$ cat src/rtl/sd_init_sequencer.sv
// SPI-mode SD card initialisation sequencer: power-up wait, CMD0, CMD8, CMD55/ACMD41 loop, CMD58.
// Drives the command fields of sd_controller and checks each R1/R7/OCR response it returns.
//
// state   | meaning
// --------+---------------------------------------------------------------
// IDLE    | out of reset, waiting for start
// POWERUP | counting power-up clocks before the first CMD0
// ISSUE   | one-cycle sd_start pulse for the command in cmd_q
// WAIT    | waiting for sd_done, then checking the response
// GAP     | idle spacing after a busy ACMD41 before the next CMD55
// DONE    | card initialised, init_done held
// ERROR   | sequence failed, error_code held
module sd_init_sequencer #(
    parameter int POWERUP_CYCLES = 80,
    parameter int CMD0_RETRIES   = 8,
    parameter int ACMD41_RETRIES = 255,
    parameter int RETRY_GAP      = 16,
    parameter int TIMEOUT_CYCLES = 1024
) (
    input  logic        clk,
    input  logic        rst,
    input  logic        start,
    output logic [5:0]  sd_cmd,
    output logic [31:0] sd_arg,
    output logic [6:0]  sd_crc,
    output logic [2:0]  sd_nresponse,
    output logic        sd_start,
    input  logic        sd_done,
    input  logic [7:0]  resp_r1,
    input  logic [31:0] resp_ext,
    output logic        busy,
    output logic        init_done,
    output logic        init_error,
    output logic [2:0]  error_code,
    output logic        card_v2,
    output logic        card_sdhc
);
    localparam int TMR_MAX0 = (POWERUP_CYCLES > RETRY_GAP) ? POWERUP_CYCLES : RETRY_GAP;
    localparam int TMR_MAX  = (TMR_MAX0 > TIMEOUT_CYCLES) ? TMR_MAX0 : TIMEOUT_CYCLES;
    localparam int TMR_W    = $clog2(TMR_MAX + 1);
    localparam int C0_W     = $clog2(CMD0_RETRIES + 1);
    localparam int A41_W    = $clog2(ACMD41_RETRIES + 1);

    localparam logic [TMR_W-1:0] PWR_LAST = TMR_W'(POWERUP_CYCLES - 1);
    localparam logic [TMR_W-1:0] GAP_LAST = TMR_W'(RETRY_GAP - 1);
    // ISSUE cycle plus the registered transition: error shows TIMEOUT_CYCLES after sd_start
    localparam logic [TMR_W-1:0] TO_LAST  = TMR_W'(TIMEOUT_CYCLES - 2);
    localparam logic [C0_W-1:0]  C0_MAX   = C0_W'(CMD0_RETRIES);
    localparam logic [A41_W-1:0] A41_MAX  = A41_W'(ACMD41_RETRIES);

    typedef enum logic [2:0] {
        S_IDLE, S_POWERUP, S_ISSUE, S_WAIT, S_GAP, S_DONE, S_ERROR
    } state_t;

    typedef enum logic [2:0] {
        C_CMD0, C_CMD8, C_CMD55, C_ACMD41, C_CMD58
    } cmd_t;

    state_t             state_q, state_d;
    cmd_t               cmd_q, cmd_d;
    logic [TMR_W-1:0]   tmr_q, tmr_d, tmr_inc;
    logic [C0_W-1:0]    c0_cnt_q, c0_cnt_d, c0_inc;
    logic [A41_W-1:0]   a41_cnt_q, a41_cnt_d, a41_inc;
    logic [2:0]         err_q, err_d;
    logic               v2_q, v2_d;
    logic               sdhc_q, sdhc_d;
    logic               unused_ext;

    assign unused_ext = ^{resp_ext[31], resp_ext[29:12]};

    always_ff @(posedge clk or posedge rst) begin
        if (rst) begin
            state_q   <= S_IDLE;
            cmd_q     <= C_CMD0;
            tmr_q     <= '0;
            c0_cnt_q  <= '0;
            a41_cnt_q <= '0;
            err_q     <= '0;
            v2_q      <= 1'b0;
            sdhc_q    <= 1'b0;
        end else begin
            state_q   <= state_d;
            cmd_q     <= cmd_d;
            tmr_q     <= tmr_d;
            c0_cnt_q  <= c0_cnt_d;
            a41_cnt_q <= a41_cnt_d;
            err_q     <= err_d;
            v2_q      <= v2_d;
            sdhc_q    <= sdhc_d;
        end
    end

    always_comb begin
        state_d   = state_q;
        cmd_d     = cmd_q;
        tmr_d     = tmr_q;
        c0_cnt_d  = c0_cnt_q;
        a41_cnt_d = a41_cnt_q;
        err_d     = err_q;
        v2_d      = v2_q;
        sdhc_d    = sdhc_q;
        tmr_inc   = (tmr_q == '1) ? tmr_q : tmr_q + 1'b1;
        c0_inc    = (c0_cnt_q == '1) ? c0_cnt_q : c0_cnt_q + 1'b1;
        a41_inc   = (a41_cnt_q == '1) ? a41_cnt_q : a41_cnt_q + 1'b1;

        case (state_q)
            S_IDLE, S_DONE, S_ERROR: begin
                if (start) begin
                    state_d   = S_POWERUP;
                    cmd_d     = C_CMD0;
                    tmr_d     = '0;
                    c0_cnt_d  = '0;
                    a41_cnt_d = '0;
                    err_d     = '0;
                    v2_d      = 1'b0;
                    sdhc_d    = 1'b0;
                end
            end
            S_POWERUP: begin
                if (tmr_q == PWR_LAST) begin
                    state_d = S_ISSUE;
                    cmd_d   = C_CMD0;
                end else begin
                    tmr_d = tmr_inc;
                end
            end
            S_ISSUE: begin
                state_d = S_WAIT;
                tmr_d   = '0;
                if (cmd_q == C_CMD0)
                    c0_cnt_d = c0_inc;
            end
            S_WAIT: begin
                if (sd_done) begin
                    state_d = S_ISSUE;
                    case (cmd_q)
                        C_CMD0: begin
                            if (resp_r1 == 8'h01) begin
                                cmd_d = C_CMD8;
                            end else if (c0_cnt_q >= C0_MAX) begin
                                state_d = S_ERROR;
                                err_d   = 3'd1;
                            end
                        end
                        C_CMD8: begin
                            if (resp_r1 == 8'h01 && resp_ext[11:0] == 12'h1AA) begin
                                v2_d  = 1'b1;
                                cmd_d = C_CMD55;
                            end else if (resp_r1 == 8'h05) begin
                                v2_d  = 1'b0;
                                cmd_d = C_CMD55;
                            end else begin
                                state_d = S_ERROR;
                                err_d   = 3'd2;
                            end
                        end
                        C_CMD55: begin
                            if (resp_r1 == 8'h00 || resp_r1 == 8'h01) begin
                                cmd_d = C_ACMD41;
                            end else begin
                                state_d = S_ERROR;
                                err_d   = 3'd3;
                            end
                        end
                        C_ACMD41: begin
                            if (resp_r1 == 8'h00) begin
                                cmd_d = C_CMD58;
                            end else if (resp_r1 == 8'h01) begin
                                a41_cnt_d = a41_inc;
                                if (a41_inc == A41_MAX) begin
                                    state_d = S_ERROR;
                                    err_d   = 3'd4;
                                end else begin
                                    state_d = S_GAP;
                                    tmr_d   = '0;
                                    cmd_d   = C_CMD55;
                                end
                            end else begin
                                state_d = S_ERROR;
                                err_d   = 3'd3;
                            end
                        end
                        C_CMD58: begin
                            if (resp_r1 == 8'h00) begin
                                sdhc_d  = v2_q & resp_ext[30];
                                state_d = S_DONE;
                            end else begin
                                state_d = S_ERROR;
                                err_d   = 3'd5;
                            end
                        end
                        default: begin
                            state_d = S_ERROR;
                            err_d   = 3'd3;
                        end
                    endcase
                end else if (tmr_q == TO_LAST) begin
                    state_d = S_ERROR;
                    err_d   = 3'd6;
                end else begin
                    tmr_d = tmr_inc;
                end
            end
            S_GAP: begin
                if (tmr_q == GAP_LAST)
                    state_d = S_ISSUE;
                else
                    tmr_d = tmr_inc;
            end
            default: state_d = S_IDLE;
        endcase
    end

    // Fields are only driven while a command is outstanding, so they read 0 otherwise
    always_comb begin
        sd_cmd       = '0;
        sd_arg       = '0;
        sd_crc       = '0;
        sd_nresponse = '0;
        if (state_q == S_ISSUE || state_q == S_WAIT) begin
            case (cmd_q)
                C_CMD0: sd_crc = 7'h4A;
                C_CMD8: begin
                    sd_cmd       = 6'd8;
                    sd_arg       = 32'h0000_01AA;
                    sd_crc       = 7'h43;
                    sd_nresponse = 3'd4;
                end
                C_CMD55: begin
                    sd_cmd = 6'd55;
                    sd_crc = 7'h32;
                end
                C_ACMD41: begin
                    sd_cmd = 6'd41;
                    sd_arg = v2_q ? 32'h4000_0000 : 32'h0000_0000;
                    sd_crc = v2_q ? 7'h3B : 7'h72;
                end
                C_CMD58: begin
                    sd_cmd       = 6'd58;
                    sd_crc       = 7'h7E;
                    sd_nresponse = 3'd4;
                end
                default: sd_cmd = '0;
            endcase
        end
    end

    assign sd_start   = (state_q == S_ISSUE);
    assign busy       = (state_q == S_POWERUP) || (state_q == S_ISSUE) ||
                        (state_q == S_WAIT) || (state_q == S_GAP);
    assign init_done  = (state_q == S_DONE);
    assign init_error = (state_q == S_ERROR);
    assign error_code = err_q;
    assign card_v2    = v2_q;
    assign card_sdhc  = sdhc_q;

endmodule

$ cat config.mk
export PLATFORM = asap7
export DESIGN_NAME = sd_init_sequencer
export DESIGN_NICKNAME = d
export VERILOG_FILES = /design/src/rtl/sd_init_sequencer.sv
export SDC_FILE = /design/constraint.sdc
export NUM_CORES = 1
export LEC_CHECK = 0
export BUFFER_PORTS_ARGS = -buffer_cell BUFx2_ASAP7_75t_R
export CAP_MARGIN = 20
export CORE_MARGIN = 3
export CORE_UTILIZATION = 50
export CORNER = BC
export CTS_CLUSTER_SIZE = 25
export DETAILED_ROUTE_END_ITERATION = 7
export PLACE_DENSITY_LB_ADDON = 0.08
export SYNTH_ARGS = -nofsm -noshare
export SYNTH_HDL_FRONTEND = slang
export SYNTH_SLANG_ARGS = --single-unit
$ cat constraint.sdc
# times in ps, capacitances in fF
create_clock -name clk -period 710 [get_ports clk]
set_clock_uncertainty 15 [all_clocks]
set_input_delay 142 -clock clk [delete_from_list [all_inputs] [get_ports clk]]
set_output_delay 142 -clock clk [all_outputs]
set_load 3 [all_outputs]
Yosys cells after proc, flatten, opt, wreduce, memory -nomap -nowiden
Cells that the tools add are included.
{ "op_classes": {"addsub": 3, "order_cmp": 1, "n_eq_ne": 55, "mux": 82, "n_bitwise": 1, "n_reduce_logical": 23} }
{ "ops": {"columns": ["operator", "count"], "rows": [
  ["2-to-1 mux 11 bit", 10],
  ["2-to-1 mux 3 bit", 34],
  ["2-to-1 mux 31 bit", 2],
  ["case mux 31 bit (2 select lines)", 1],
  ["case mux 11 bit (5 select lines)", 1],
  ["2-to-1 mux 8 bit", 6],
  ["case mux 3 bit (5 select lines)", 3],
  ["inequality test 4 bit, second input constant", 10],
  ["case mux 7 bit (5 select lines)", 1],
  ["inequality test 3 bit, second input constant", 8],
  ["case mux 6 bit (4 select lines)", 1],
  ["inequality test 2 bit, second input constant", 10],
  ["equality test 8 bit, second input constant", 2],
  ["case mux 8 bit (2 select lines)", 1],
  ["2-to-1 mux 7 bit", 2],
  ["equality test 12 x 9 -> 1 bit, second input constant", 1],
  ["equality test 3 x 2 -> 1 bit, second input constant", 4],
  ["equality test 3 bit, second input constant", 4],
  ["2-to-1 mux 4 bit", 3],
  ["case mux 3 bit (4 select lines)", 1],
  ["adder 11 x 1 -> 11 bit, second input constant", 1],
  ["equality test 11 x 10 -> 1 bit, second input constant", 1],
  ["equality test 11 bit, second input constant", 1],
  ["equality test 11 x 4 -> 1 bit, second input constant", 1],
  ["35 further kinds", 56]
]} }
{ "word_totals": {"regBits": 34, "inputBits": 44} }

Longest topological paths before layout
Gate-level depths: netlist (run 1).
{ "depth": {"word_depth": 9, "mapped_depth": 9} }

Worst setup path after synthesis (run 1)
OpenSTA, ideal clock, no wires.
{ "synth_path": {"path_type": "input port to flip-flop", "from": "in resp_r1[1]", "to": "reg err_q[2], in the netlist error_code[2]", "setup_time_ps": 5.2, "arrival_ps": 337.9, "path_slack_ps": 351.8, "path_stages": 8, "n_path_buf": 1, "cell_sequence": "OR5x1 BUFx3 OR3x2 OR4x1 OA211x2 OA221x2 OA211x2 AO21x2"} }
{ "synth_via": {"elab_chain_cells": 6} }
{ "synth_lines": {"columns": ["item", "line", "rtl"], "rows": [
  ["start: declaration", "29", "input logic [7:0] resp_r1,"],
  ["equality test 8 x 1 -> 1 bit", null, null],
  ["2-to-1 mux 3 bit", "168", "end else if (resp_r1 == 8'h01) begin"],
  ["2-to-1 mux 3 bit", "166", "if (resp_r1 == 8'h00) begin"],
  ["case mux 3 bit (5 select lines)", "136", "case (cmd_q)"],
  ["2-to-1 mux 3 bit", "134", "if (sd_done) begin"],
  ["case mux 3 bit (2 select lines)", "106", "case (state_q)"],
  ["end signal: assignment", "87", "err_q <= err_d;"],
  ["end: declaration", "64", "logic [2:0] err_q, err_d;"]
]} }
Parallel ways exist; a longest one is shown, timed or not. The select of a mux whose other input is x is not followed.
A chain may end at the register's enable or synchronous reset.

Worst setup path after layout (run 1)
{ "layout_path": {"from": "reg state_q[1]", "to": "out sd_crc[4]"} }
{ "layout_via": {"elab_chain_cells": 3} }
{ "layout_lines": {"columns": ["item", "line", "rtl"], "rows": [
  ["start: declaration", "59", "state_t state_q, state_d;"],
  ["start signal: assignment", "82", "state_q <= state_d;"],
  ["equality test 3 x 2 -> 1 bit", "220", "if (state_q == S_ISSUE || state_q == S_WAIT) begin"],
  ["logical OR 1 bit (*)", "220", null],
  ["2-to-1 mux 7 bit (*)", "220", null],
  ["end: declaration", "25", "output logic [6:0] sd_crc,"]
]} }
Mark *: on every way between the ends. The rest lies on a longest branch, timed or not.

==> results of run 1 <==
[placed cells by master, fill, tap and decap left out, drive strengths merged]
cell and instances:
TIEHI 34, NOR3 2, AND2 17, AO221 2, INV 36, TIELO 28
AND4 9, OA211 8, OA221 1, OA21 22, OAI21 14, OR3 25
BUF 58, AO22 1, AO21 23, OR5 3, XOR2 2, DFFASRHQN 34
AO32 1, NOR2 21, AND3 18, AOI21 17, NAND2 18, OR4 17
OAI22 2, AND5 5, OR2 14, OA33 1
[per-layer routing]
| metal | global-route usage | share of wire | vias to the layer above |
|---|---|---|---|
| M4 | 0.0416 | 0.17 | 49 |
| M2 | 0.109 | 0.35 | 1822 |
| M3 | 0.0945 | 0.42 | 219 |
| M6 | 0 | 0 | 0 |
| M5 | 0.0182 | 0.060 | 0 |
| M7 | 0 | 0 | - |
| M1 | - | - | 1313 |
[power groups by stage]
stage | sequential, uW | combinational (uW) | clock [uW]
3_3_place_gp | 126 | 344 | 0
5_1_grt | 127 | 362 | 43.5
3_5_place_dp | 126 | 346 | 0
4_1_cts | 125 | 347 | 41.8
2_1_floorplan | 103 | 334 | 0
6_report | 125 | 346 | 40.7
[flip-flops by register name, summed over array words and instances, names as in the netlist]
signal,flops
tmr_q,11
a41_cnt_q,8
c0_cnt_q,4
cmd_q,3
error_code,3
state_q,3
card_sdhc,1
card_v2,1
[how the worst max path moves through the flow]
stage	startpoint	endpoint	slack, ps	cells after the start
floorplan	resp_r1[1]	error_code[2]	352	8
global placement	resp_r1[1]	tmr_q[7]	308	8
detailed placement	resp_r1[1]	tmr_q[7]	307	8
CTS	state_q[1]	sd_crc[4]	312	5
global route	state_q[1]	sd_cmd[5]	302	5
finish	state_q[1]	sd_crc[4]	312	5
[worst max-delay path: cells and delay by family (launching register included)]
family	cells	cell delay, ps
buffers and inverters	2	49
flip-flops	1	70
AND/OR/NAND/NOR	3	79
[cell type report]
type,count,area share
multi-input cells,243,0.509
clock buffers,5,0.00764
tie cells,62,0.0568
clock inverters,3,0.00520
flip-flops and latches,34,0.270
inverters,33,0.0303
well taps,66,0.0403
repair buffers,53,0.0810
[kinds of logic after synthesis]
logic type / count (synthesis) / synth area share
buffers and inverters: 87 / 0.127
AND/OR/NAND/NOR: 149 / 0.326
AO/OA/AOI/OAI: 92 / 0.235
other: 2 / 0.00205
XOR/XNOR: 2 / 0.00752
flip-flops: 34 / 0.302
[stage by stage]
| step | total power (uW) | instances | utilization |
|---|---|---|---|
| 2_1_floorplan | 437 | 426 | - |
| 3_3_place_gp | 470 | 491 | 0.576 |
| 3_5_place_dp | 472 | 491 | 0.576 |
| 4_1_cts | 513 | 499 | 0.583 |
| 5_1_grt | 533 | 499 | 0.583 |
| 6_report | 512 | 499 | 0.583 |
==> results.sh, run 1 <==
export IMPL_syn_area_sq_um=42.6
export IMPL_antenna_left=0
export IMPL_rr_startpoint="cmd_q[0]"
export IMPL_power_frac_comb=0.676
export IMPL_yosys_warnings=1
export IMPL_start_util=0.521
export IMPL_p_int_uw=253
export IMPL_crit_type="reg2out"
export IMPL_clkPwrFrac=0.080
export IMPL_cts_buffers=5
export IMPL_wl_m3_microns=442
export IMPL_cts_tree="built"
export IMPL_grt_use_total=0.0533
export IMPL_dieArea_sq_um=232
export IMPL_grt_first_pass_wirelength_microns=1610
export IMPL_clk_insertion_delay_late_ps=40
export IMPL_clk_pin_slew_ps=27
export IMPL_pwr_share_seq=0.245
export IMPL_vias=3403
export IMPL_setup_ws_ps=312
export IMPL_rsz0062_at_grt="no"
export IMPL_synth_distinct_cells=32
export IMPL_r2r_cells=7
export IMPL_cts_sinks=34
export IMPL_r2r_setup_slack_ps=401
export IMPL_die_y_microns=15.2
export IMPL_io_buffers=53
export IMPL_cp_slowest_cell="DFFASRHQNx1"
export IMPL_synth_most_common_cell="BUFx2"
export IMPL_rr_endpoint="tmr_q[10]"
export IMPL_core_area_sq_um=81.8
export IMPL_post_cts_setup_buffers=0
export IMPL_multi_input_area_sq_um=24.3
export IMPL_final_fill_count=496
export IMPL_power_leakage_uw=0.0241
export IMPL_drv_cap=0
export IMPL_synth_top_cell_by_area="DFFASRHQNx1"
export IMPL_hold_depth=1
export IMPL_grt_pass1_vias=3062
export IMPL_die_x_microns=15.2
export IMPL_place_ws_ps=307
export IMPL_hp_class="reg2reg"
export IMPL_max_clock_path_buffers=2
export IMPL_holdBufCountCts=0
export IMPL_netlist_instances=366
export IMPL_dpl_instance_area_sq_um=47.1
export IMPL_syn_to_final_growth_pct=11.9
export IMPL_worst_pin_slew_ps=210
export IMPL_n_antenna_cell=0
export IMPL_worst_setup_path_start_kind="flip-flop"
export IMPL_m2Wirelength_microns=362
export IMPL_fin_crit_ps=398
export IMPL_cp_data_required_time_ps=553
export IMPL_dr_first_iter_drc_count=120
export IMPL_pwr_density_cell_nw_per_um2=10700
export IMPL_worstPathArrival_ps=241
export IMPL_post_cts_resized=0
export IMPL_ir_worst_vdd_v=0.00276
export IMPL_hold_violations=0
export IMPL_via_per_inst=6.82
export IMPL_firstDrtPassIters=2
export IMPL_ff_latch_area_sq_um=12.9
export IMPL_hpwlAfterDp_microns=848
export IMPL_num_rows=33
export IMPL_fmax_ghz=2.52
export IMPL_max_stage_delay_ps=70
export IMPL_yosys_area_top_type_share=0.302
export IMPL_switching_share=0.506
export IMPL_seq_area_frac_synth=0.302
export IMPL_ys_ff_latch=34
export IMPL_io_pins=101
export IMPL_detail_route_wl_per_cell_microns=2.10
export IMPL_holdCritStartpoint="error_code[0]"
export IMPL_drive_gt1_frac=0.303
export IMPL_status="completed"
export IMPL_cts_root_buf="BUFx2"
export IMPL_wl_m4_microns=178
export IMPL_grt_max_degree=35
export IMPL_finalCritPeriodShare=0.560
export IMPL_final_area_sq_um=47.7
export IMPL_ctsHtreeMaxLevel=2
export IMPL_whs_ps=25.5
export IMPL_gp_congestion=0.551
export IMPL_finalSetupViolCount=0
export IMPL_ys_top_cells_by_area="DFFASRHQNx1 30%, BUFx2 8.9%, OA21x2 5.3%, AOI21x1 4.6%, AO21x1 4.5%"
export IMPL_synthFlopType="DFFASRHQNx1"
export IMPL_async_flop_share=1.00
export IMPL_synth_avg_cell_area_sq_um=0.117
export IMPL_synth_common_cells="52 x BUFx2, 34 x DFFASRHQNx1, 33 x INVx1, 22 x AO21x1, 22 x OA21x2"
export IMPL_tns_ps=0
export IMPL_slew_headroom=0.343
export IMPL_worstPathCellList="INVx1 > AND2x2 > AND3x1 > OR2x2 > BUFx2"
export IMPL_report_final_slew_viol_count=0
export IMPL_wl_microns=1050
export IMPL_critPathCaptureType="output port"
export IMPL_drc=0
export IMPL_switchingPower_uw=259
export IMPL_fin_nets=476
export IMPL_gr_total_overflow=0
export IMPL_min_to="error_code[0]"
export IMPL_critPathMaxFanout=10
(Power assumes the default switching activity.)
==> run 2: changes to the inputs <==
clock period = 405 ps   (was 710 ps; I/O delays follow)
==> run 2 against run 1 <==
Net effect:
- sequential share of layout area is 0.15 points lower
- final cell count is 0.20% higher
- die area stayed put
==> results.sh, run 2 (synthesis results as in run 1) <==
export IMPL_status="completed"
export IMPL_grt_max_degree=35
export IMPL_critPathCaptureType="output port"
export IMPL_tns_ps=0
export IMPL_holdBufCountCts=0
export IMPL_slew_headroom=0.655
export IMPL_utilization=0.586
export IMPL_power_leakage_uw=0.0244
export IMPL_final_area_sq_um=48.0
export IMPL_finalSetupViolCount=0
export IMPL_die_x_microns=15.2
export IMPL_critPathMaxFanout=10
export IMPL_layout_common_cells="58 x BUFx2, 34 x DFFASRHQNx1, 34 x TIEHIx1"
export IMPL_final_fill_count=500
export IMPL_vias=3403
export IMPL_hp_class="reg2reg"
export IMPL_r2r_cells=7
export IMPL_n_antenna_cell=0
export IMPL_ir_worst_vdd_v=0.00448
export IMPL_io_pins=101
export IMPL_wl_microns=1060
export IMPL_hold_violations=0
export IMPL_report_final_slew_viol_count=0
export IMPL_worstPathCellList="INVx1 > AND2x2 > AND3x1 > OR2x2 > BUFx2"
export IMPL_dpl_instance_area_sq_um=47.1
export IMPL_syn_to_final_growth_pct=12.5
export IMPL_fmax_ghz=2.96
export IMPL_clk_pin_slew_ps=27
export IMPL_final_cells=500
export IMPL_finalCritPeriodShare=0.834
export IMPL_detail_route_wl_per_cell_microns=2.11
export IMPL_firstDrtPassIters=4
export IMPL_cp_data_required_time_ps=309
export IMPL_gp_congestion=0.550
export IMPL_drv_cap=0
export IMPL_finalPower_uw=898
export IMPL_antenna_left=0
export IMPL_largest_register_ffs=11
export IMPL_multi_input_area_sq_um=24.3
export IMPL_worstPathArrival_ps=242
export IMPL_via_per_inst=6.81
export IMPL_dieArea_sq_um=232
export IMPL_die_y_microns=15.2
export IMPL_cts_sinks=34
export IMPL_r2r_setup_slack_ps=98
export IMPL_dr_first_iter_drc_count=54
export IMPL_post_cts_setup_buffers=0
export IMPL_crit_type="reg2out"
export IMPL_cts_root_buf="BUFx2"
export IMPL_grt_first_pass_wirelength_microns=1600
export IMPL_cp_slowest_cell="DFFASRHQNx1"
export IMPL_ff_latch_area_sq_um=12.9
export IMPL_grt_pass1_vias=3032
export IMPL_grt_use_total=0.0534
export IMPL_ctsHtreeMaxLevel=2
export IMPL_max_clock_path_buffers=2
export IMPL_rsz0062_at_grt="no"
export IMPL_rr_endpoint="tmr_q[10]"
export IMPL_cts_buffers=5
export IMPL_fin_crit_ps=338
export IMPL_min_to="error_code[0]"
export IMPL_rr_startpoint="cmd_q[0]"
export IMPL_top_register="tmr_q"
export IMPL_fin_nets=477
export IMPL_num_rows=33
export IMPL_io_buffers=53
export IMPL_hold_depth=1
export IMPL_cts_tree="built"
export IMPL_pwr_density_cell_nw_per_um2=18700
export IMPL_clk_insertion_delay_late_ps=40
export IMPL_hpwlAfterDp_microns=854
export IMPL_max_stage_delay_ps=70
export IMPL_holdCritStartpoint="error_code[0]"
export IMPL_final_common_cell="BUFx2"
export IMPL_post_cts_resized=0
export IMPL_core_area_sq_um=81.8
export IMPL_worst_setup_path_start_kind="flip-flop"
export IMPL_worst_pin_slew_ps=110
export IMPL_start_util=0.521
export IMPL_drive_gt1_frac=0.304
export IMPL_drc=0
export IMPL_gr_total_overflow=0
export IMPL_largestRegisters="tmr_q x11, a41_cnt_q x8, c0_cnt_q x4"
export IMPL_dp_cells=491
## run 2: layer usage
| metal | GRT usage | vias to the layer above | wire, microns |
|---|---|---|---|
| M7 | 0 | - | 0 |
| M6 | 0 | 0 | 0 |
| M5 | 0.0189 | 0 | 62 |
| M4 | 0.0412 | 49 | 173 |
| M3 | 0.0950 | 209 | 457 |
| M2 | 0.108 | 1830 | 365 |
| M1 | - | 1315 | - |
## run 2: worst max-delay path, delay by kind of cell (launching register included)
kind                   cells  cell delay, ps
and+or+nand+nor            3              79
DFF                        1              70
buffers and inverters      2              49
## run 2: worst max-delay path by stage
stage,from,to,slack (ps),cells after the start
2_1_floorplan,resp_r1[1],error_code[2],108,8
3_3_place_gp,resp_r1[1],tmr_q[7],64,8
3_5_place_dp,resp_r1[1],tmr_q[7],63,8
4_1_cts,state_q[1],sd_crc[5],67,5
5_1_grt,state_q[1],sd_cmd[5],58,5
6_report,state_q[1],sd_crc[5],67,5
## run 2: through the flow
stage / setup slack (ps) / hold slack, ps
after floorplan: 108 / 23.1
after global placement: 63.8 / 24.9
after detailed placement: 63.5 / 25.9
after CTS: 66.6 / 26.2
after global routing: 57.5 / 26.8
final: 67.1 / 25.7
## run 2: layout make-up
| cell class | count | area share |
|---|---|---|
| Multi-Input combinational cell | 243 | 0.506 |
| Clock inverter | 3 | 0.00517 |
| Tap cell | 66 | 0.0401 |
| Inverter | 33 | 0.0301 |
| Sequential cell | 34 | 0.269 |
| Tie cell | 62 | 0.0565 |
| Timing Repair Buffer | 54 | 0.0860 |
| Clock buffer | 5 | 0.00760 |
## run 2: power by group
part | switching (uW) | total, uW | internal, uW
registers | 69.9 | 219 | 149
logic | 334 | 607 | 274
clock network | 50.4 | 72.2 | 21.7
==> run 3: changes to the inputs <==
CORE_UTILIZATION = 48   (was 50)
clock period = 290 ps   (was 405 ps; I/O delays follow)
==> run 3 against run 2 <==
Net effect:
- hold slack worse by 3.9 ps
- core utilization fell by 0.55 points
- critical path type unchanged
- non-clock buffer count increased by 23
- die area up 2.5%
==> results.sh, run 3 (synthesis results as in run 1) <==
export IMPL_largest_register_ffs=11
export IMPL_gp_congestion=0.572
export IMPL_num_rows=34
export IMPL_gr_total_overflow=0
export IMPL_tns_ps=0
export IMPL_rsz0062_at_grt="no"
export IMPL_fin_crit_ps=278
export IMPL_finalSetupViolCount=0
export IMPL_grt_pass1_vias=3102
export IMPL_io_pins=101
export IMPL_grt_use_total=0.0523
export IMPL_pwr_density_cell_nw_per_um2=26500
export IMPL_start_util=0.494
export IMPL_worstSetupStartpoint="cmd_q[1]"
export IMPL_die_y_microns=15.4
export IMPL_worstPathArrival_ps=205
export IMPL_critPathCaptureType="output port"
export IMPL_m2Wirelength_microns=379
export IMPL_via_per_inst=6.69
export IMPL_finalPower_uw=1330
export IMPL_cp_slowest_cell="DFFASRHQNx1"
export IMPL_fin_nets=500
export IMPL_cts_tree="built"
export IMPL_firstDrtPassIters=3
export IMPL_layout_common_cells="58 x BUFx2, 34 x DFFASRHQNx1, 34 x TIEHIx1"
export IMPL_hold_violations=0
export IMPL_critPathMaxFanout=11
export IMPL_dieArea_sq_um=238
export IMPL_hp_class="in2async"
export IMPL_power_leakage_uw=0.0268
export IMPL_worst_pin_slew_ps=105
export IMPL_critical_path_top_delay_family="simple AND/OR/NAND/NOR gates"
export IMPL_hpwlAfterDp_microns=871
export IMPL_final_fill_count=536
export IMPL_finalCritPeriodShare=0.959
export IMPL_drv_cap=0
export IMPL_wl_m3_microns=460
export IMPL_max_stage_delay_ps=46
export IMPL_rr_endpoint="error_code[2]"
export IMPL_cts_root_buf="BUFx2"
export IMPL_setup_ws_ps=11.8
export IMPL_syn_to_final_growth_pct=17.5
export IMPL_drive_gt1_frac=0.339
export IMPL_dp_cells=515
export IMPL_clk_pin_slew_ps=27
export IMPL_cts_buffers=5
export IMPL_n_antenna_cell=0
export IMPL_ir_worst_vdd_v=0.00628
export IMPL_wl_microns=1060
export IMPL_die_x_microns=15.4
export IMPL_grt_max_degree=19
export IMPL_rr_startpoint="state_q[1]"
export IMPL_vias=3514
export IMPL_largestRegisters="tmr_q x11, a41_cnt_q x8, c0_cnt_q x4"
export IMPL_final_common_cell="BUFx2"
export IMPL_ctsHtreeMaxLevel=2
export IMPL_r2r_cells=9
export IMPL_holdBufCountCts=0
export IMPL_ff_latch_area_sq_um=12.9
export IMPL_place_ws_ps=1.23
export IMPL_core_area_sq_um=86.3
export IMPL_worstPathCellList="BUFx3 > AND2x2 > AND3x1 > OR2x2 > BUFx2"
export IMPL_grt_first_pass_wirelength_microns=1650
export IMPL_clk_insertion_delay_late_ps=40
export IMPL_crit_type="reg2out"
export IMPL_dr_first_iter_drc_count=31
export IMPL_wl_m4_microns=121
export IMPL_io_buffers=53
export IMPL_detail_route_wl_per_cell_microns=2.01
export IMPL_drc=0
export IMPL_critPathBufInv=2
export IMPL_whs_ps=21.8
export IMPL_worst_setup_path_start_kind="flip-flop"
export IMPL_cts_sinks=34
export IMPL_antenna_left=0
export IMPL_max_clock_path_buffers=2
export IMPL_r2r_setup_slack_ps=17
export IMPL_top_register="tmr_q"
export IMPL_multi_input_area_sq_um=24.3
export IMPL_status="completed"
export IMPL_slew_headroom=0.673
export IMPL_final_cells=525
export IMPL_fmax_ghz=3.59
export IMPL_cp_data_required_time_ps=217
export IMPL_report_final_slew_viol_count=0
## run 3: changes by cell type in the layout (fill, tap and decap cells not counted)
| cell | change |
|---|---|
| BUFx12f | -1 |
| BUFx3 | +21 |
| BUFx6f | +3 |
| BUFx8 | +1 |
| INVx5 | -1 |
## run 3: cell type report
cell class / count / share of cell area
Inverter: 33 / 0.0288
Tie cell: 62 / 0.0541
Sequential cell: 34 / 0.257
Clock inverter: 2 / 0.00291
Tap cell: 68 / 0.0396
Clock buffer: 6 / 0.0108
Timing Repair Buffer: 77 / 0.122
Multi-Input combinational cell: 243 / 0.484
## run 3: metrics by stage
stage	cell area, sq um	util
detailed placement	49.2	0.570
floorplan	45.3	-
global placement	49.2	0.570
CTS	50.1	0.581
finish	50.1	0.581
global route	50.1	0.581
## run 3: where the power goes
group          internal (uW)  switching, uW  total [uW]  leakage [uW]
Combinational            433            518         951        0.0227
Clock                   42.6           67.0         110      0.000468
Sequential               208           59.7         267       0.00360
## run 3: routing by layer
layer,track usage,vias up,part of all wire
M6,0,0,0
M7,0,-,0
M1,-,1361,-
M4,0.0275,71,0.11
M2,0.111,1862,0.36
M5,0.0294,2,0.088
M3,0.0900,218,0.44
## run 3: what timing repair did
action                                  CTS  global route
setup buffers                             2             0
endpoints found under the setup margin    6             0
gates resized for setup                   0             0
## run 3: how the worst max path moves through the flow
stage | cells past startpoint | to
floorplan | 8 | error_code[2]
global placement | 8 | error_code[2]
detailed placement | 8 | error_code[2]
CTS | 5 | sd_crc[4]
global route | 5 | sd_cmd[5]
finish | 5 | sd_crc[4]
